[config.mk]
export PLATFORM = asap7
export DESIGN_NAME = ckegen_multi
export DESIGN_NICKNAME = d
export VERILOG_FILES = /design/src/rtl/ckegen_pkg.sv /design/src/rtl/ckegen_ch.sv /design/src/rtl/ckegen_multi.sv
export SDC_FILE = /design/constraint.sdc
export NUM_CORES = 1
export LEC_CHECK = 0
export ABC_AREA = 1
export BUFFER_PORTS_ARGS = -buffer_cell BUFx2_ASAP7_75t_R
export CAP_MARGIN = 30
export CORE_MARGIN = 1.5
export CORE_UTILIZATION = 40
export CORNER = BC
export CTS_CLUSTER_DIAMETER = 8
export CTS_CLUSTER_SIZE = 25
export DETAILED_ROUTE_END_ITERATION = 10
export GPL_TIMING_DRIVEN = 0
export PLACE_DENSITY = 0.57
export SYNTH_ARGS = -nofsm -noshare
export SYNTH_HDL_FRONTEND = slang
export SYNTH_SLANG_ARGS = --single-unit
[constraint.sdc]
# times in ps, capacitances in fF
create_clock -name clk -period 453 [get_ports clk]
set_clock_uncertainty 15 [all_clocks]
set_input_delay 22.65 -clock clk [delete_from_list [all_inputs] [get_ports clk]]
set_output_delay 22.65 -clock clk [all_outputs]
set_load 10 [all_outputs]
[src/rtl/ckegen_pkg.sv]
// ckegen_pkg: shared defaults and helpers for the multi-channel clock-enable generator
package ckegen_pkg;
  localparam int CNT_W_DEF = 26;
  function automatic logic [31:0] eff_div(input logic [31:0] d);
    return (d < 32'd1) ? 32'd1 : d;
  endfunction
  function automatic int sel_w(input int nch);
    return (nch > 1) ? $clog2(nch) : 1;
  endfunction
endpackage

[src/rtl/ckegen_ch.sv]
// ckegen_ch: one enable channel with programmable divisor, pulse and toggle outputs
module ckegen_ch
  import ckegen_pkg::*;
#(
  parameter int          CNT_W       = CNT_W_DEF,
  parameter int unsigned DEFAULT_DIV = 50000000
) (
  input  logic             clk,
  input  logic             rst,
  input  logic             en_i,
  input  logic             clr_i,
  input  logic             wr_i,
  input  logic [CNT_W-1:0] wr_data_i,
  output logic             gen_o,
  output logic             tgl_o
);
  logic [CNT_W-1:0] div_q, cnt_q, div_eff;
  logic             gen_q, tgl_q, wrap;
  assign div_eff = CNT_W'(eff_div(32'(div_q)));
  assign wrap    = cnt_q == div_eff - CNT_W'(1);
  assign gen_o   = gen_q;
  assign tgl_o   = tgl_q;
  // A stored 0 is kept as written; only the compare uses the effective divisor
  always_ff @(posedge clk) begin
    if (rst) begin
      div_q <= CNT_W'(DEFAULT_DIV);
      cnt_q <= '0;
      gen_q <= 1'b0;
      tgl_q <= 1'b0;
    end else begin
      if (wr_i) div_q <= wr_data_i;
      if (clr_i) begin
        cnt_q <= '0;
        gen_q <= 1'b0;
        tgl_q <= 1'b0;
      end else if (wr_i) begin
        cnt_q <= '0;
        gen_q <= 1'b0;
      end else if (en_i) begin
        cnt_q <= wrap ? '0 : cnt_q + CNT_W'(1);
        gen_q <= wrap;
        tgl_q <= tgl_q ^ wrap;
      end else begin
        gen_q <= 1'b0;
      end
    end
  end
endmodule

[src/rtl/ckegen_multi.sv]
// ckegen_multi: NCH independent clock-enable channels with shared sync and divisor write port
module ckegen_multi
  import ckegen_pkg::*;
#(
  parameter int          NCH         = 4,
  parameter int          CNT_W       = CNT_W_DEF,
  parameter int unsigned DEFAULT_DIV = 50000000,
  localparam int         SEL_W       = sel_w(NCH)
) (
  input  logic             clk,
  input  logic             rst,
  input  logic [NCH-1:0]   en,
  input  logic             sync,
  input  logic             div_we,
  input  logic [SEL_W-1:0] div_sel,
  input  logic [CNT_W-1:0] div_data,
  output logic [NCH-1:0]   gen,
  output logic [NCH-1:0]   tgl
);
  if (NCH < 1 || NCH > 16) begin : g_bad_nch
    $error("ckegen_multi: NCH must be 1..16");
  end
  if (64'(DEFAULT_DIV) >= (64'd1 << CNT_W)) begin : g_bad_div
    $error("ckegen_multi: DEFAULT_DIV does not fit in CNT_W bits");
  end
  for (genvar i = 0; i < NCH; i++) begin : g_ch
    ckegen_ch #(.CNT_W(CNT_W), .DEFAULT_DIV(DEFAULT_DIV)) u_ch (
      .clk       (clk),
      .rst       (rst),
      .en_i      (en[i]),
      .clr_i     (sync),
      .wr_i      (div_we && div_sel == SEL_W'(i)),
      .wr_data_i (div_data),
      .gen_o     (gen[i]),
      .tgl_o     (tgl[i])
    );
  end
endmodule

==> results of run 1 <==
[repair_timing]
action	4_1_cts	5_1_grt
hold buffers	156	0
hold endpoints to repair	201	0
gates resized for setup	0	0
[registers in the layout, summed over array words and instances (netlist names)]
signal and count:
g_ch.u_ch.div_q 104, g_ch.u_ch.cnt_q 104, g_ch.u_ch.tgl_o 4, g_ch.u_ch.gen_o 4
[metrics by stage]
stage | hold slack [ps] | cell area, um2 | total power, mW
after floorplan | 10.4 | 237 | 1.09
after global placement | 27.9 | 246 | 1.13
after detailed placement | 28.6 | 246 | 1.13
after CTS | 0.476 | 269 | 2.06
after global routing | 0.864 | 269 | 2.10
final | 3.96 | 269 | 2.04
[cell families after synthesis]
group                  count (synthesis)  share of synthesized area
AO/OA/AOI/OAI                        353                      0.157
AND/OR/NAND/NOR                      833                      0.363
buffers and inverters                316                     0.0719
XOR/XNOR                             211                      0.143
flip-flops                           216                      0.265
[worst max-delay path, delay by kind of cell, from the launching register on]
kind / cells / cell delay [ps]
and+or+nand+nor: 16 / 225
buffers and inverters: 3 / 69
DFF: 1 / 56
AOI/OAI and AO/OA: 1 / 31
[cell type report]
cell class	count	area (um2)
Tap cell	178	5.19
Clock inverter	17	4.78
Clock buffer	23	7.06
Buffer	67	6.14
Inverter	249	10.9
Sequential cell	216	63.0
Timing Repair Buffer	197	14.4
Fill cell	3036	315
Multi-Input combinational cell	1397	157
[metal layers]
| metal | GRT usage | vias up | share of wire |
|---|---|---|---|
| M7 | 0 | - | 0 |
| M3 | 0.172 | 514 | 0.49 |
| M6 | 0 | 0 | 0 |
| M4 | 0.0176 | 62 | 0.066 |
| M2 | 0.201 | 8855 | 0.43 |
| M1 | - | 6589 | - |
| M5 | 0.0117 | 0 | 0.019 |
[layout by cell type, fill, tap and decap left out, types with 54 or more instances in the layout]
| cell type | synthesis | routed |
|---|---|---|
| AND2x2 | 54 | 54 |
| AND3x1 | 60 | 60 |
| AO21x1 | 116 | 116 |
| AOI21x1 | 60 | 60 |
| BUFx2 | 53 | 250 |
| DFFHQNx1 | 216 | 216 |
| INVx1 | 247 | 247 |
| NAND2x1 | 249 | 249 |
| NAND3x1 | 64 | 64 |
| NOR2x1 | 242 | 242 |
| OA21x2 | 67 | 67 |
| OAI21x1 | 78 | 78 |
| XOR2x2 | 166 | 166 |
[Yosys cell counts, types with 45 or more instances]
| master | count |
|---|---|
| OAI21x1 | 78 |
| DFFHQNx1 | 216 |
| OA21x2 | 67 |
| NOR2x2 | 45 |
| AND3x1 | 60 |
| AO21x1 | 116 |
| XOR2x2 | 166 |
| NAND2x1 | 249 |
| AOI21x1 | 60 |
| BUFx2 | 53 |
| AND2x2 | 54 |
| INVx1 | 247 |
| NOR2x1 | 242 |
| NAND3x1 | 64 |
| XNOR2x2 | 45 |
[where the power goes]
part / switching (mW) / internal [mW] / total [mW] / leakage (nW)
logic: 0.202 / 0.166 / 0.369 / 130
registers: 0.0282 / 0.744 / 0.772 / 33.9
clock network: 0.410 / 0.493 / 0.903 / 9.45
[final timing paths]
kind	from	end	slack (ps)
setup / recovery	g_ch[0].u_ch.div_q[3]	g_ch[0].u_ch.cnt_q[18]	28
hold / removal	div_data[21]	g_ch[1].u_ch.div_q[21]	4
setup reg to reg	g_ch[0].u_ch.div_q[3]	g_ch[0].u_ch.cnt_q[18]	28
hold reg to reg	g_ch[1].u_ch.div_q[8]	g_ch[1].u_ch.div_q[8]	28
==> metrics.md, run 1 <==
| Metric | Value |
|---|---|
| Nets in the synthesized netlist | 1965 |
| Overall routed net length | ~5.1 mm |
| # nets final | between 2k and 2.5k |
| WL M2 | 2.20 mm |
| Total M3 wirelength after detailed routing | ~2.5 mm |
| Antenna-violating nets left | 0 |
| Min cycle time layout | 425 ps |
| Crit. End Element | flip-flop |
| Period Utilization, post-route | 0.937 |
| Number of cells on the worst hold path | 6 |
| Vias in the first global route | 15.2k |
| Width of the die | 27.4 um |
| Measured slew at the worst slew-check pin | around 110 ps |
| Clock transition at the registers of the reported paths | between 10 and 15 ps |
| # clock sinks | 216 |
| Root buf cell | BUFx8 |
| CTS tree | done |
| First-pass GRT wire length | roughly 8 mm |
| Max-slew violation count | 0 |
| Critical setup path kind | reg -> reg |
| Hold violation total from the final report | 0 |
| DR pass1 iterations | 4 |
| Data required, critical path | 498 ps |
| Synthesized cell area | 237 um2 |
| Worst hold path type | in -> reg |
| Global route total overflow | 0 |
| Initial Utilization | 0.406 |
| Total of max-cap violations | 0 |
| Largest net degree at the start of global routing | 23 |
| Gate Count Post-Synth | 1929 |
| Worst Setup Start Kind | flip-flop |
| Ratio of cells with drive above 1 in the final layout | 0.337 |
| Peak per-stage delay on the critical path | around 56 ps |
| Num rows | 89 |
| Instance count after placement with tap cells included | between 2k and 2.5k |
| Global-route usage over all layers | 0.0833 |
| Arr. time, crit path | 469 ps |
| Fin worst setup slack | 28.4 ps |
| RSZ-0062 raised after global routing | no |
| P per Cell Area | 7610 nW/um2 |
| Post-CTS repair timing setup buffer count | 0 |
| Count of input and output buffers | 41 |
| DR iter-0 viols | 292 |
| Run status | finished clean |
| Biggest fanout along the worst timing path | 10 |
| Count of cell types in the netlist | 34 |
| Ant diodes | 0 |
| TritonCTS Buffers | 22 |
| Core Box Area | 584 um2 |
| LEAKAGE | 174 nW |
| Slew headroom | 0.670 |
| Clock Latency Late Sink | around 73 ps |
| Vias per cell | 6.83 |
| Io pins | 44 |
| H-tree depth reported by CTS | 1 |
| Post-Synthesis Mean Instance Area | 0.123 um2 |
| FF-to-FF path depth | 20 |
| Setup TNS | 0 ps |
| Pre-CTS WS | 40.5 ps |
| Crit path max-delay cell type | DFFHQNx1 |
| Count of yosys warnings during synthesis | 1 |
| CP dominant cell by count | NAND2x2 |
| Post-synthesis sequential area ratio | 0.265 |
| Routed wl M4 | around 340 um |
| Maximum ir drop on the vdd rail | 3150 uV |
| Die outline area | 749 um2 |
| Share of Yosys cell area claimed by the top area cell type | 0.265 |
| Non-filler cells in the finished layout | 2344 |
| Largest cells by area after synthesis | DFFHQNx1 (27%), XOR2x2 (11%), NAND2x1 (9.2%) |
| Main synth FF type | DFFHQNx1 |
| RD Place Congestion | 0.566 |
| Drt wl/cell | ~2.2 um |
| Post-route core utilization | 0.460 |
| Achievable frequency | around 2400 MHz |
| Share of synthesized registers carrying an async set or reset | 0 |
| Endpoints failing setup | 0 |
| Detailed-placement wirelength estimate | 4.07 mm |
| Chain of cells forming the critical path | NAND2x2, NOR2x2, NAND2x2, NOR2x1, AOI21x1, BUFx6f, NAND3x2, NAND2x1, NAND3x1, NAND2x2, NOR2x1, NAND2x1, NOR2x1, NAND2x1, NOR2x2, NAND2x2, BUFx2, NAND2x2, BUFx12f, NOR2x2 |
| Number of synthesized register bits | 216 |
| Buffer depth of the longest clock path | 3 |
| Residual DRC | 0 |
| Cell type contributing the most total cell area after synthesis | DFFHQNx1 |
| Growth of design area from synthesis to finish | 13.2% |
| Die height | 27.4 um |
| Via count | 16.0k |
No activity file was read; power rests on OpenSTA's default activity.
==> inputs of run 2 (changes only) <==
--- a/config.mk
+++ b/config.mk
@@ -5,7 +5,6 @@
 export SDC_FILE = /design/constraint.sdc
 export NUM_CORES = 1
 export LEC_CHECK = 0
-export ABC_AREA = 1
 export BUFFER_PORTS_ARGS = -buffer_cell BUFx2_ASAP7_75t_R
 export CAP_MARGIN = 30
 export CORE_MARGIN = 1.5
@@ -15,7 +14,9 @@
 export CTS_CLUSTER_SIZE = 25
 export DETAILED_ROUTE_END_ITERATION = 10
 export GPL_TIMING_DRIVEN = 0
-export PLACE_DENSITY = 0.57
+export PLACE_DENSITY = 0.58
 export SYNTH_ARGS = -nofsm -noshare
 export SYNTH_HDL_FRONTEND = slang
+export SYNTH_HIERARCHICAL = 1
+export SYNTH_MINIMUM_KEEP_SIZE = 0
 export SYNTH_SLANG_ARGS = --single-unit
==> metrics.md, run 2 <==
| Metric | Value |
|---|---|
| Overall routed net length | 4.61 mm |
| Chain of cells forming the critical path | AND4x1, BUFx2, AND3x1, BUFx2, AND4x1, XNOR2x2, AO21x1, OR4x1, OR5x1, OAI21x1, BUFx2, AND4x1, BUFx2 |
| Largest net degree at the start of global routing | 24 |
| Count of cell types in the netlist | 38 |
| Number of synthesized register bits | 216 |
| Io pins | 44 |
| P per Cell Area | approximately 8100 nW/um2 |
| Share of Yosys cell area claimed by the top area cell type | 0.317 |
| Top flop regs | g_ch.u_ch/cnt_q x104, g_ch.u_ch/div_q x104 |
| Max-slew violation count | 0 |
| Vias per cell | 7.67 |
| Register-to-register path setup slack | roughly 59 ps |
| Worst Setup Start Kind | flip-flop |
| # nets final | 1781 |
| LEAKAGE | 156 nW |
| Initial Utilization | 0.404 |
| Setup TNS | 0 ps |
| CTS tree | done |
| Post-CTS repair timing setup buffer count | 0 |
| Pre-CTS WS | 66.9 ps |
| Data required, critical path | 499 ps |
| Crit. End Element | flip-flop |
| Fin worst setup slack | about 60 ps |
| Post-Synthesis Mean Instance Area | about 0.13 um2 |
| Cells resized by post-CTS repair | 0 |
| Global route total overflow | 0 |
| Clock Latency Late Sink | approximately 73 ps |
| Post-route core utilization | 0.464 |
| Core Box Area | 493 um2 |
| Cell type contributing the most total cell area after synthesis | DFFHQNx1 |
| Startpoint of the worst setup timing path | g_ch[2].u_ch/div_q[1] |
| Library cell with the highest instance count after synthesis | DFFHQNx1 |
| Total of max-cap violations | 0 |
| Ant diodes | 0 |
| DR pass1 iterations | 4 |
| # clock sinks | 216 |
| Min cycle time layout | 394 ps |
| TritonCTS Buffers | 21 |
| FF-to-FF path depth | 13 |
| Total of hold buffers inserted after clock tree synthesis | 146 |
| Endpoints failing setup | 0 |
| RSZ-0062 raised after global routing | no |
| Via count | 14.8k |
| RD Place Congestion | 0.577 |
| Last element of the critical path | g_ch[2].u_ch/tgl_o |
| Most common cell after layout, fill and taps aside | BUFx2 |
| Residual DRC | 0 |
| Total placed instance area | 207 um2 |
| Count of input and output buffers | 43 |
| Biggest fanout along the worst timing path | 10 |
| Maximum ir drop on the vdd rail | 3350 uV |
| Run status | finished clean |
| Global-route usage over all layers | 0.0840 |
| Die height | 25.3 um |
| Measured slew at the worst slew-check pin | 51.2 ps |
| Worst hold path type | in -> reg |
| Reg-to-Reg Start | g_ch[2].u_ch/div_q[1] |
| Slew headroom | 0.840 |
| Critical setup path kind | reg -> reg |
| Ratio of cells with drive above 1 in the final layout | 0.406 |
| Die outline area | roughly 640 um2 |
| Growth of design area from synthesis to finish | 14.9% |
| Period Utilization, post-route | 0.870 |
| CP dominant cell by count | BUFx2 |
| Main synth FF type | DFFHQNx1 |
| Largest cells by area after synthesis | DFFHQNx1 (32%), XNOR2x2 (8.7%), NAND2x1 (7.4%) |
| Ranking of synthesized cells by instance count | DFFHQNx1 (216), NAND2x1 (168), AND3x1 (141) |
| First-pass GRT wire length | 7.07 mm |
| Instance count after placement with tap cells included | between 1.5k and 2k |
| Buffer depth of the longest clock path | 3 |
| Endpoint of the worst register-to-register path | g_ch[2].u_ch/tgl_o |
| Most used cells in the layout excluding fill and tap cells | BUFx2 (268), DFFHQNx1 (216), NAND2x1 (168) |
| Antenna-violating nets left | 0 |
| Nets in the synthesized netlist | between 1.5k and 2k |
| Peak per-stage delay on the critical path | roughly 57 ps |
| Root buf cell | BUFx8 |
| Hold violation total from the final report | 0 |
| Achievable frequency | around 2500 MHz |
| Detailed-placement wirelength estimate | around 3.4 mm |
| H-tree depth reported by CTS | 1 |
| Total non-filler cell area in the finished layout | 229 um2 |
| Clock transition at the registers of the reported paths | between 10 and 15 ps |
| DR iter-0 viols | 285 |
| Synthesized cell area | 199 um2 |
| Gate Count Post-Synth | between 1.5k and 2k |
| Drt wl/cell | roughly 2.4 um |
| Vias in the first global route | 13.4k |
| Non-filler cells in the finished layout | 1924 |
| Width of the die | 25.3 um |
| Crit path max-delay cell type | DFFHQNx1 |
| Num rows | approximately 80 |
| Arr. time, crit path | 441 ps |
| Design Power | 1.86 mW |
| Count of yosys warnings during synthesis | 36 |
| Share of synthesized registers carrying an async set or reset | 0 |
| Post-synthesis sequential area ratio | 0.317 |
| Worst hold slack after final layout | ~3.8 ps |
-- run 2: cell types whose count changed in the layout (fill, tap and decap cells not counted), sizes merged, moves of 42 or more --
| cell | change |
|---|---|
| XOR2 | -110 |
| OR3 | +74 |
| AND3 | +84 |
| OR2 | +66 |
| AND4 | +44 |
| AOI21 | -52 |
| XNOR2 | +67 |
| OA21 | -51 |
| NAND2 | -95 |
| NAND3 | -42 |
| INV | -170 |
| OA211 | +46 |
| NOR2 | -267 |
-- run 2: cell families (layout without fill, tap and decap cells) --
| group | after synthesis | count (layout) | synth area share |
|---|---|---|---|
| AO/OA/AOI/OAI | 252 | 252 | 0.145 |
| XOR/XNOR | 168 | 168 | 0.136 |
| adder cells (fa/ha/maj) | 4 | 4 | 0.00264 |
| buffers and inverters | 170 | 400 | 0.0522 |
| flip-flops | 216 | 216 | 0.317 |
| AND/OR/NAND/NOR | 720 | 720 | 0.347 |
-- run 2: layout make-up --
type	count	area (um2)
fillers	2500	264
multi-input cells	1144	125
flip-flops and latches	216	63.0
repair buffers	192	14.0
plain buffers	92	6.94
clock buffers	21	6.30
well taps	164	4.78
clock inverters	17	4.61
inverters	78	3.44
-- run 2: report_power, final --
group	switching, mW	leakage, nW	internal, mW
clock	0.395	8.63	0.442
combinational	0.118	113	0.138
sequential	0.0228	33.7	0.740
-- run 2: worst min-delay path by stage --
stage,end,slack [ps],cells after the start,from
6_report,g_ch[3].u_ch/div_q[8],4,5,div_data[8]
5_1_grt,g_ch[2].u_ch/div_q[16],0.2,5,div_data[16]
4_1_cts,g_ch[3].u_ch/div_q[1],0.5,5,div_data[1]
3_5_place_dp,g_ch[0].u_ch/tgl_o,34,2,g_ch[0].u_ch/tgl_o
3_3_place_gp,g_ch[0].u_ch/tgl_o,33,2,g_ch[0].u_ch/tgl_o
2_1_floorplan,g_ch[0].u_ch/div_q[25],10,1,rst
-- run 2: routing by layer --
metal  GRT usage  wire length, um  share of wire
M7             0                0              0
M6             0                0              0
M5        0.0152               95          0.021
M4        0.0106              248          0.054
M3         0.174             2280           0.50
M2         0.206             1980           0.43
-- run 2: critical path: cells and delay by family, from the launching register on --
| kind | cells | cell delay, ps |
|---|---|---|
| AOI/OAI and AO/OA | 2 | 28 |
| xor gates and xnor gates | 1 | 26 |
| buffers and inverters | 4 | 78 |
| DFF | 1 | 57 |
| and+or+nand+nor | 6 | 176 |
==> inputs of run 3 (changes only) <==
--- a/config.mk
+++ b/config.mk
@@ -17,6 +17,4 @@
 export PLACE_DENSITY = 0.58
 export SYNTH_ARGS = -nofsm -noshare
 export SYNTH_HDL_FRONTEND = slang
-export SYNTH_HIERARCHICAL = 1
-export SYNTH_MINIMUM_KEEP_SIZE = 0
 export SYNTH_SLANG_ARGS = --single-unit
==> metrics.md, run 3 <==
| Metric | Value |
|---|---|
| Run status | finished clean |
| Antenna-violating nets left | 0 |
| Measured slew at the worst slew-check pin | 61.8 ps |
| Vias per cell | between 7 and 8 |
| H-tree depth reported by CTS | 1 |
| Io pins | 44 |
| Share of synthesized registers carrying an async set or reset | 0 |
| Most used cells in the layout excluding fill and tap cells | BUFx2 (256), DFFHQNx1 (216), NAND2x1 (165) |
| Global-route usage over all layers | 0.0864 |
| DR pass1 iterations | 4 |
| Critical setup path kind | reg -> reg |
| Data required, critical path | 501 ps |
| Largest cells by area after synthesis | DFFHQNx1 (33%), XNOR2x2 (8.7%), NAND2x1 (7.4%) |
| Die outline area | 626 um2 |
| Biggest fanout along the worst timing path | 10 |
| Buffer depth of the longest clock path | 3 |
| Residual DRC | 0 |
| Vias in the first global route | 12.9k |
| Period Utilization, post-route | 0.902 |
| Arr. time, crit path | 457 ps |
| Overall routed net length | 4.59 mm |
| DR iter-0 viols | between 300 and 400 |
| Growth of design area from synthesis to finish | 13.1% |
| FF-to-FF path depth | 12 |
| Total of max-cap violations | 0 |
| Combinational family with the most area after synthesis | simple AND/OR/NAND/NOR gates |
| Nets in the synthesized netlist | between 1.5k and 2k |
| Worst Setup Start Kind | flip-flop |
| Drt wl/cell | 2.48 um |
| Hold violation total from the final report | 0 |
| Share of Yosys cell area claimed by the top area cell type | 0.325 |
| Synthesized cell area | just under 200 um2 |
| RD Place Congestion | 0.594 |
| Endpoints failing setup | 0 |
| Library cell with the highest instance count after synthesis | DFFHQNx1 |
| Start point of the worst min-delay path | div_data[20] |
| Reg-to-Reg Start | g_ch[2].u_ch.div_q[3] |
| Main synth FF type | DFFHQNx1 |
| # nets final | between 1.5k and 2k |
| Num rows | 81 |
| Number of fill cells in the layout | 2452 |
| Detailed-placement wirelength estimate | 3.37 mm |
| Number of cells on the worst hold path | 5 |
| Count of input and output buffers | 43 |
| Clock transition at the registers of the reported paths | between 10 and 15 ps |
| End point of the most critical hold path | g_ch[0].u_ch.div_q[20] |
| Area fraction in and, or, nand and nor cells after synthesis | 0.329 |
| Number of synthesized register bits | 216 |
| Maximum ir drop on the vdd rail | between 7000 and 8000 uV |
| Ranking of synthesized cells by instance count | DFFHQNx1 (216), NAND2x1 (165), AND3x1 (139) |
| # clock sinks | 216 |
| Achievable frequency | ~2400 MHz |
| Via count | 14.5k |
| Min cycle time layout | 409 ps |
| Cell type contributing the most total cell area after synthesis | DFFHQNx1 |
| LEAKAGE | about 150 nW |
| Total placed instance area | 202 um2 |
| Slew headroom | 0.807 |
| Post-synthesis share of cell area spent on xor and xnor gates | 0.137 |
| Max-slew violation count | 0 |
| Total non-filler cell area in the finished layout | 219 um2 |
| First-pass GRT wire length | 6.97 mm |
| Compound-gate portion of the synthesized area | 0.160 |
| Core Box Area | approximately 480 um2 |
| Clock Latency Late Sink | 70 ps |
| Width of the die | 25.0 um |
| Worst hold slack after final layout | 3.36 ps |
| CTS tree | done |
| Ratio of cells with drive above 1 in the final layout | 0.421 |
| Most common cell after layout, fill and taps aside | BUFx2 |
| Initial Utilization | 0.403 |
| TritonCTS Buffers | 19 |
| RSZ-0062 raised after global routing | no |
| Post-Synthesis Mean Instance Area | 0.130 um2 |
| Largest net degree at the start of global routing | 20 |
| Worst hold path type | in -> reg |
| Ant diodes | 0 |
| Endpoint of the worst register-to-register path | g_ch[2].u_ch.cnt_q[19] |
| P per Cell Area | 8200 nW/um2 |
| Post-synthesis sequential area ratio | 0.325 |
| Gate Count Post-Synth | approximately 1.5k |
| Top flop regs | g_ch.u_ch.cnt_q x104, g_ch.u_ch.div_q x104 |
| Die height | 25.0 um |
| Register-to-register path setup slack | 44 ps |
| Adder and majority gate portion of the synthesized area | 0 |
| Crit. End Element | flip-flop |
| Setup TNS | 0 ps |
| Cells resized by post-CTS repair | 0 |
| Count of cell types in the netlist | 36 |
| Count of yosys warnings during synthesis | 1 |
| Root buf cell | BUFx8 |
| Global route total overflow | 0 |
[run 3: cell count changes in the layout (fill, tap and decap cells not counted), sizes merged, moves of 13 or more]
cell / delta
BUF: -24
OA211: +13
OR3: -21
AND2: +19
NAND3: -13
AND4: -13
[run 3: per-layer routing]
metal	wire length, um	vias up	global-route usage
M7	0	-	0
M2	1960	8073	0.217
M3	2180	691	0.174
M4	379	60	0.0172
M6	0	0	0
M5	72	0	0.0107
M1	-	5640	-
[run 3: through the flow]
stage	instances	total power [mW]	utilization	setup WS [ps]
6_report	1853	1.80	0.456	44.3
3_3_place_gp	1693	0.990	0.420	48.6
3_5_place_dp	1693	0.991	0.420	49.0
2_1_floorplan	1488	0.953	-	70.3
4_1_cts	1852	1.81	0.456	47.8
5_1_grt	1853	1.84	0.456	34.0
[run 3: worst max-delay path by stage]
stage | from | slack (ps) | cells after the start | to
after floorplan | g_ch[1].u_ch.cnt_q[2] | 70 | 9 | g_ch[1].u_ch.cnt_q[25]
after global placement | g_ch[2].u_ch.div_q[3] | 49 | 12 | g_ch[2].u_ch.cnt_q[24]
after detailed placement | g_ch[3].u_ch.div_q[14] | 49 | 11 | g_ch[3].u_ch.cnt_q[25]
after CTS | g_ch[2].u_ch.div_q[3] | 48 | 12 | g_ch[2].u_ch.cnt_q[21]
after global routing | g_ch[3].u_ch.div_q[14] | 34 | 11 | g_ch[3].u_ch.cnt_q[9]
final | g_ch[2].u_ch.div_q[3] | 44 | 12 | g_ch[2].u_ch.cnt_q[19]
[run 3: logic make-up (layout without fill, tap and decap cells)]
family | after synthesis | count (layout)
XOR/XNOR | 165 | 165
buffers and inverters | 159 | 362
flip-flops | 216 | 216
AO/OA/AOI/OAI | 267 | 267
AND/OR/NAND/NOR | 681 | 681
[run 3: where the power goes]
part,switching [mW],leakage (nW),internal [mW]
Combinational,0.107,107,0.121
Sequential,0.0246,33.7,0.741
Clock,0.327,8.20,0.476
Total,0.459,149,1.34
[run 3: worst max-delay path: stages, from the launching register on]
cell and delay [ps]:
DFFHQNx1 55, AND3x1 24, BUFx2 21, AND3x1 31
AOI21x1 24, BUFx3 29, NAND2x1 17, OA222x2 27
AND5x1 26, AND5x1 40, NOR2x1 31, BUFx2 33
AND2x2 21
[run 3: timing repair]
item / in CTS / in global routing
setup buffers: 0 / 0
hold endpoints to repair: 129 / 1
setup endpoints to repair: 0 / 0
hold buffers: 125 / 1
[run 3: layout make-up]
cell class | count | area [um2] | share of cell area
Inverter | 71 | 3.11 | 0.0142
Tap cell | 162 | 4.72 | 0.0216
Timing Repair Buffer | 169 | 12.3 | 0.0562
Sequential cell | 216 | 63.0 | 0.287
Multi-Input combinational cell | 1113 | 121 | 0.553
Clock inverter | 10 | 1.08 | 0.00492
Buffer | 88 | 6.44 | 0.0294
Clock buffer | 24 | 7.28 | 0.0332
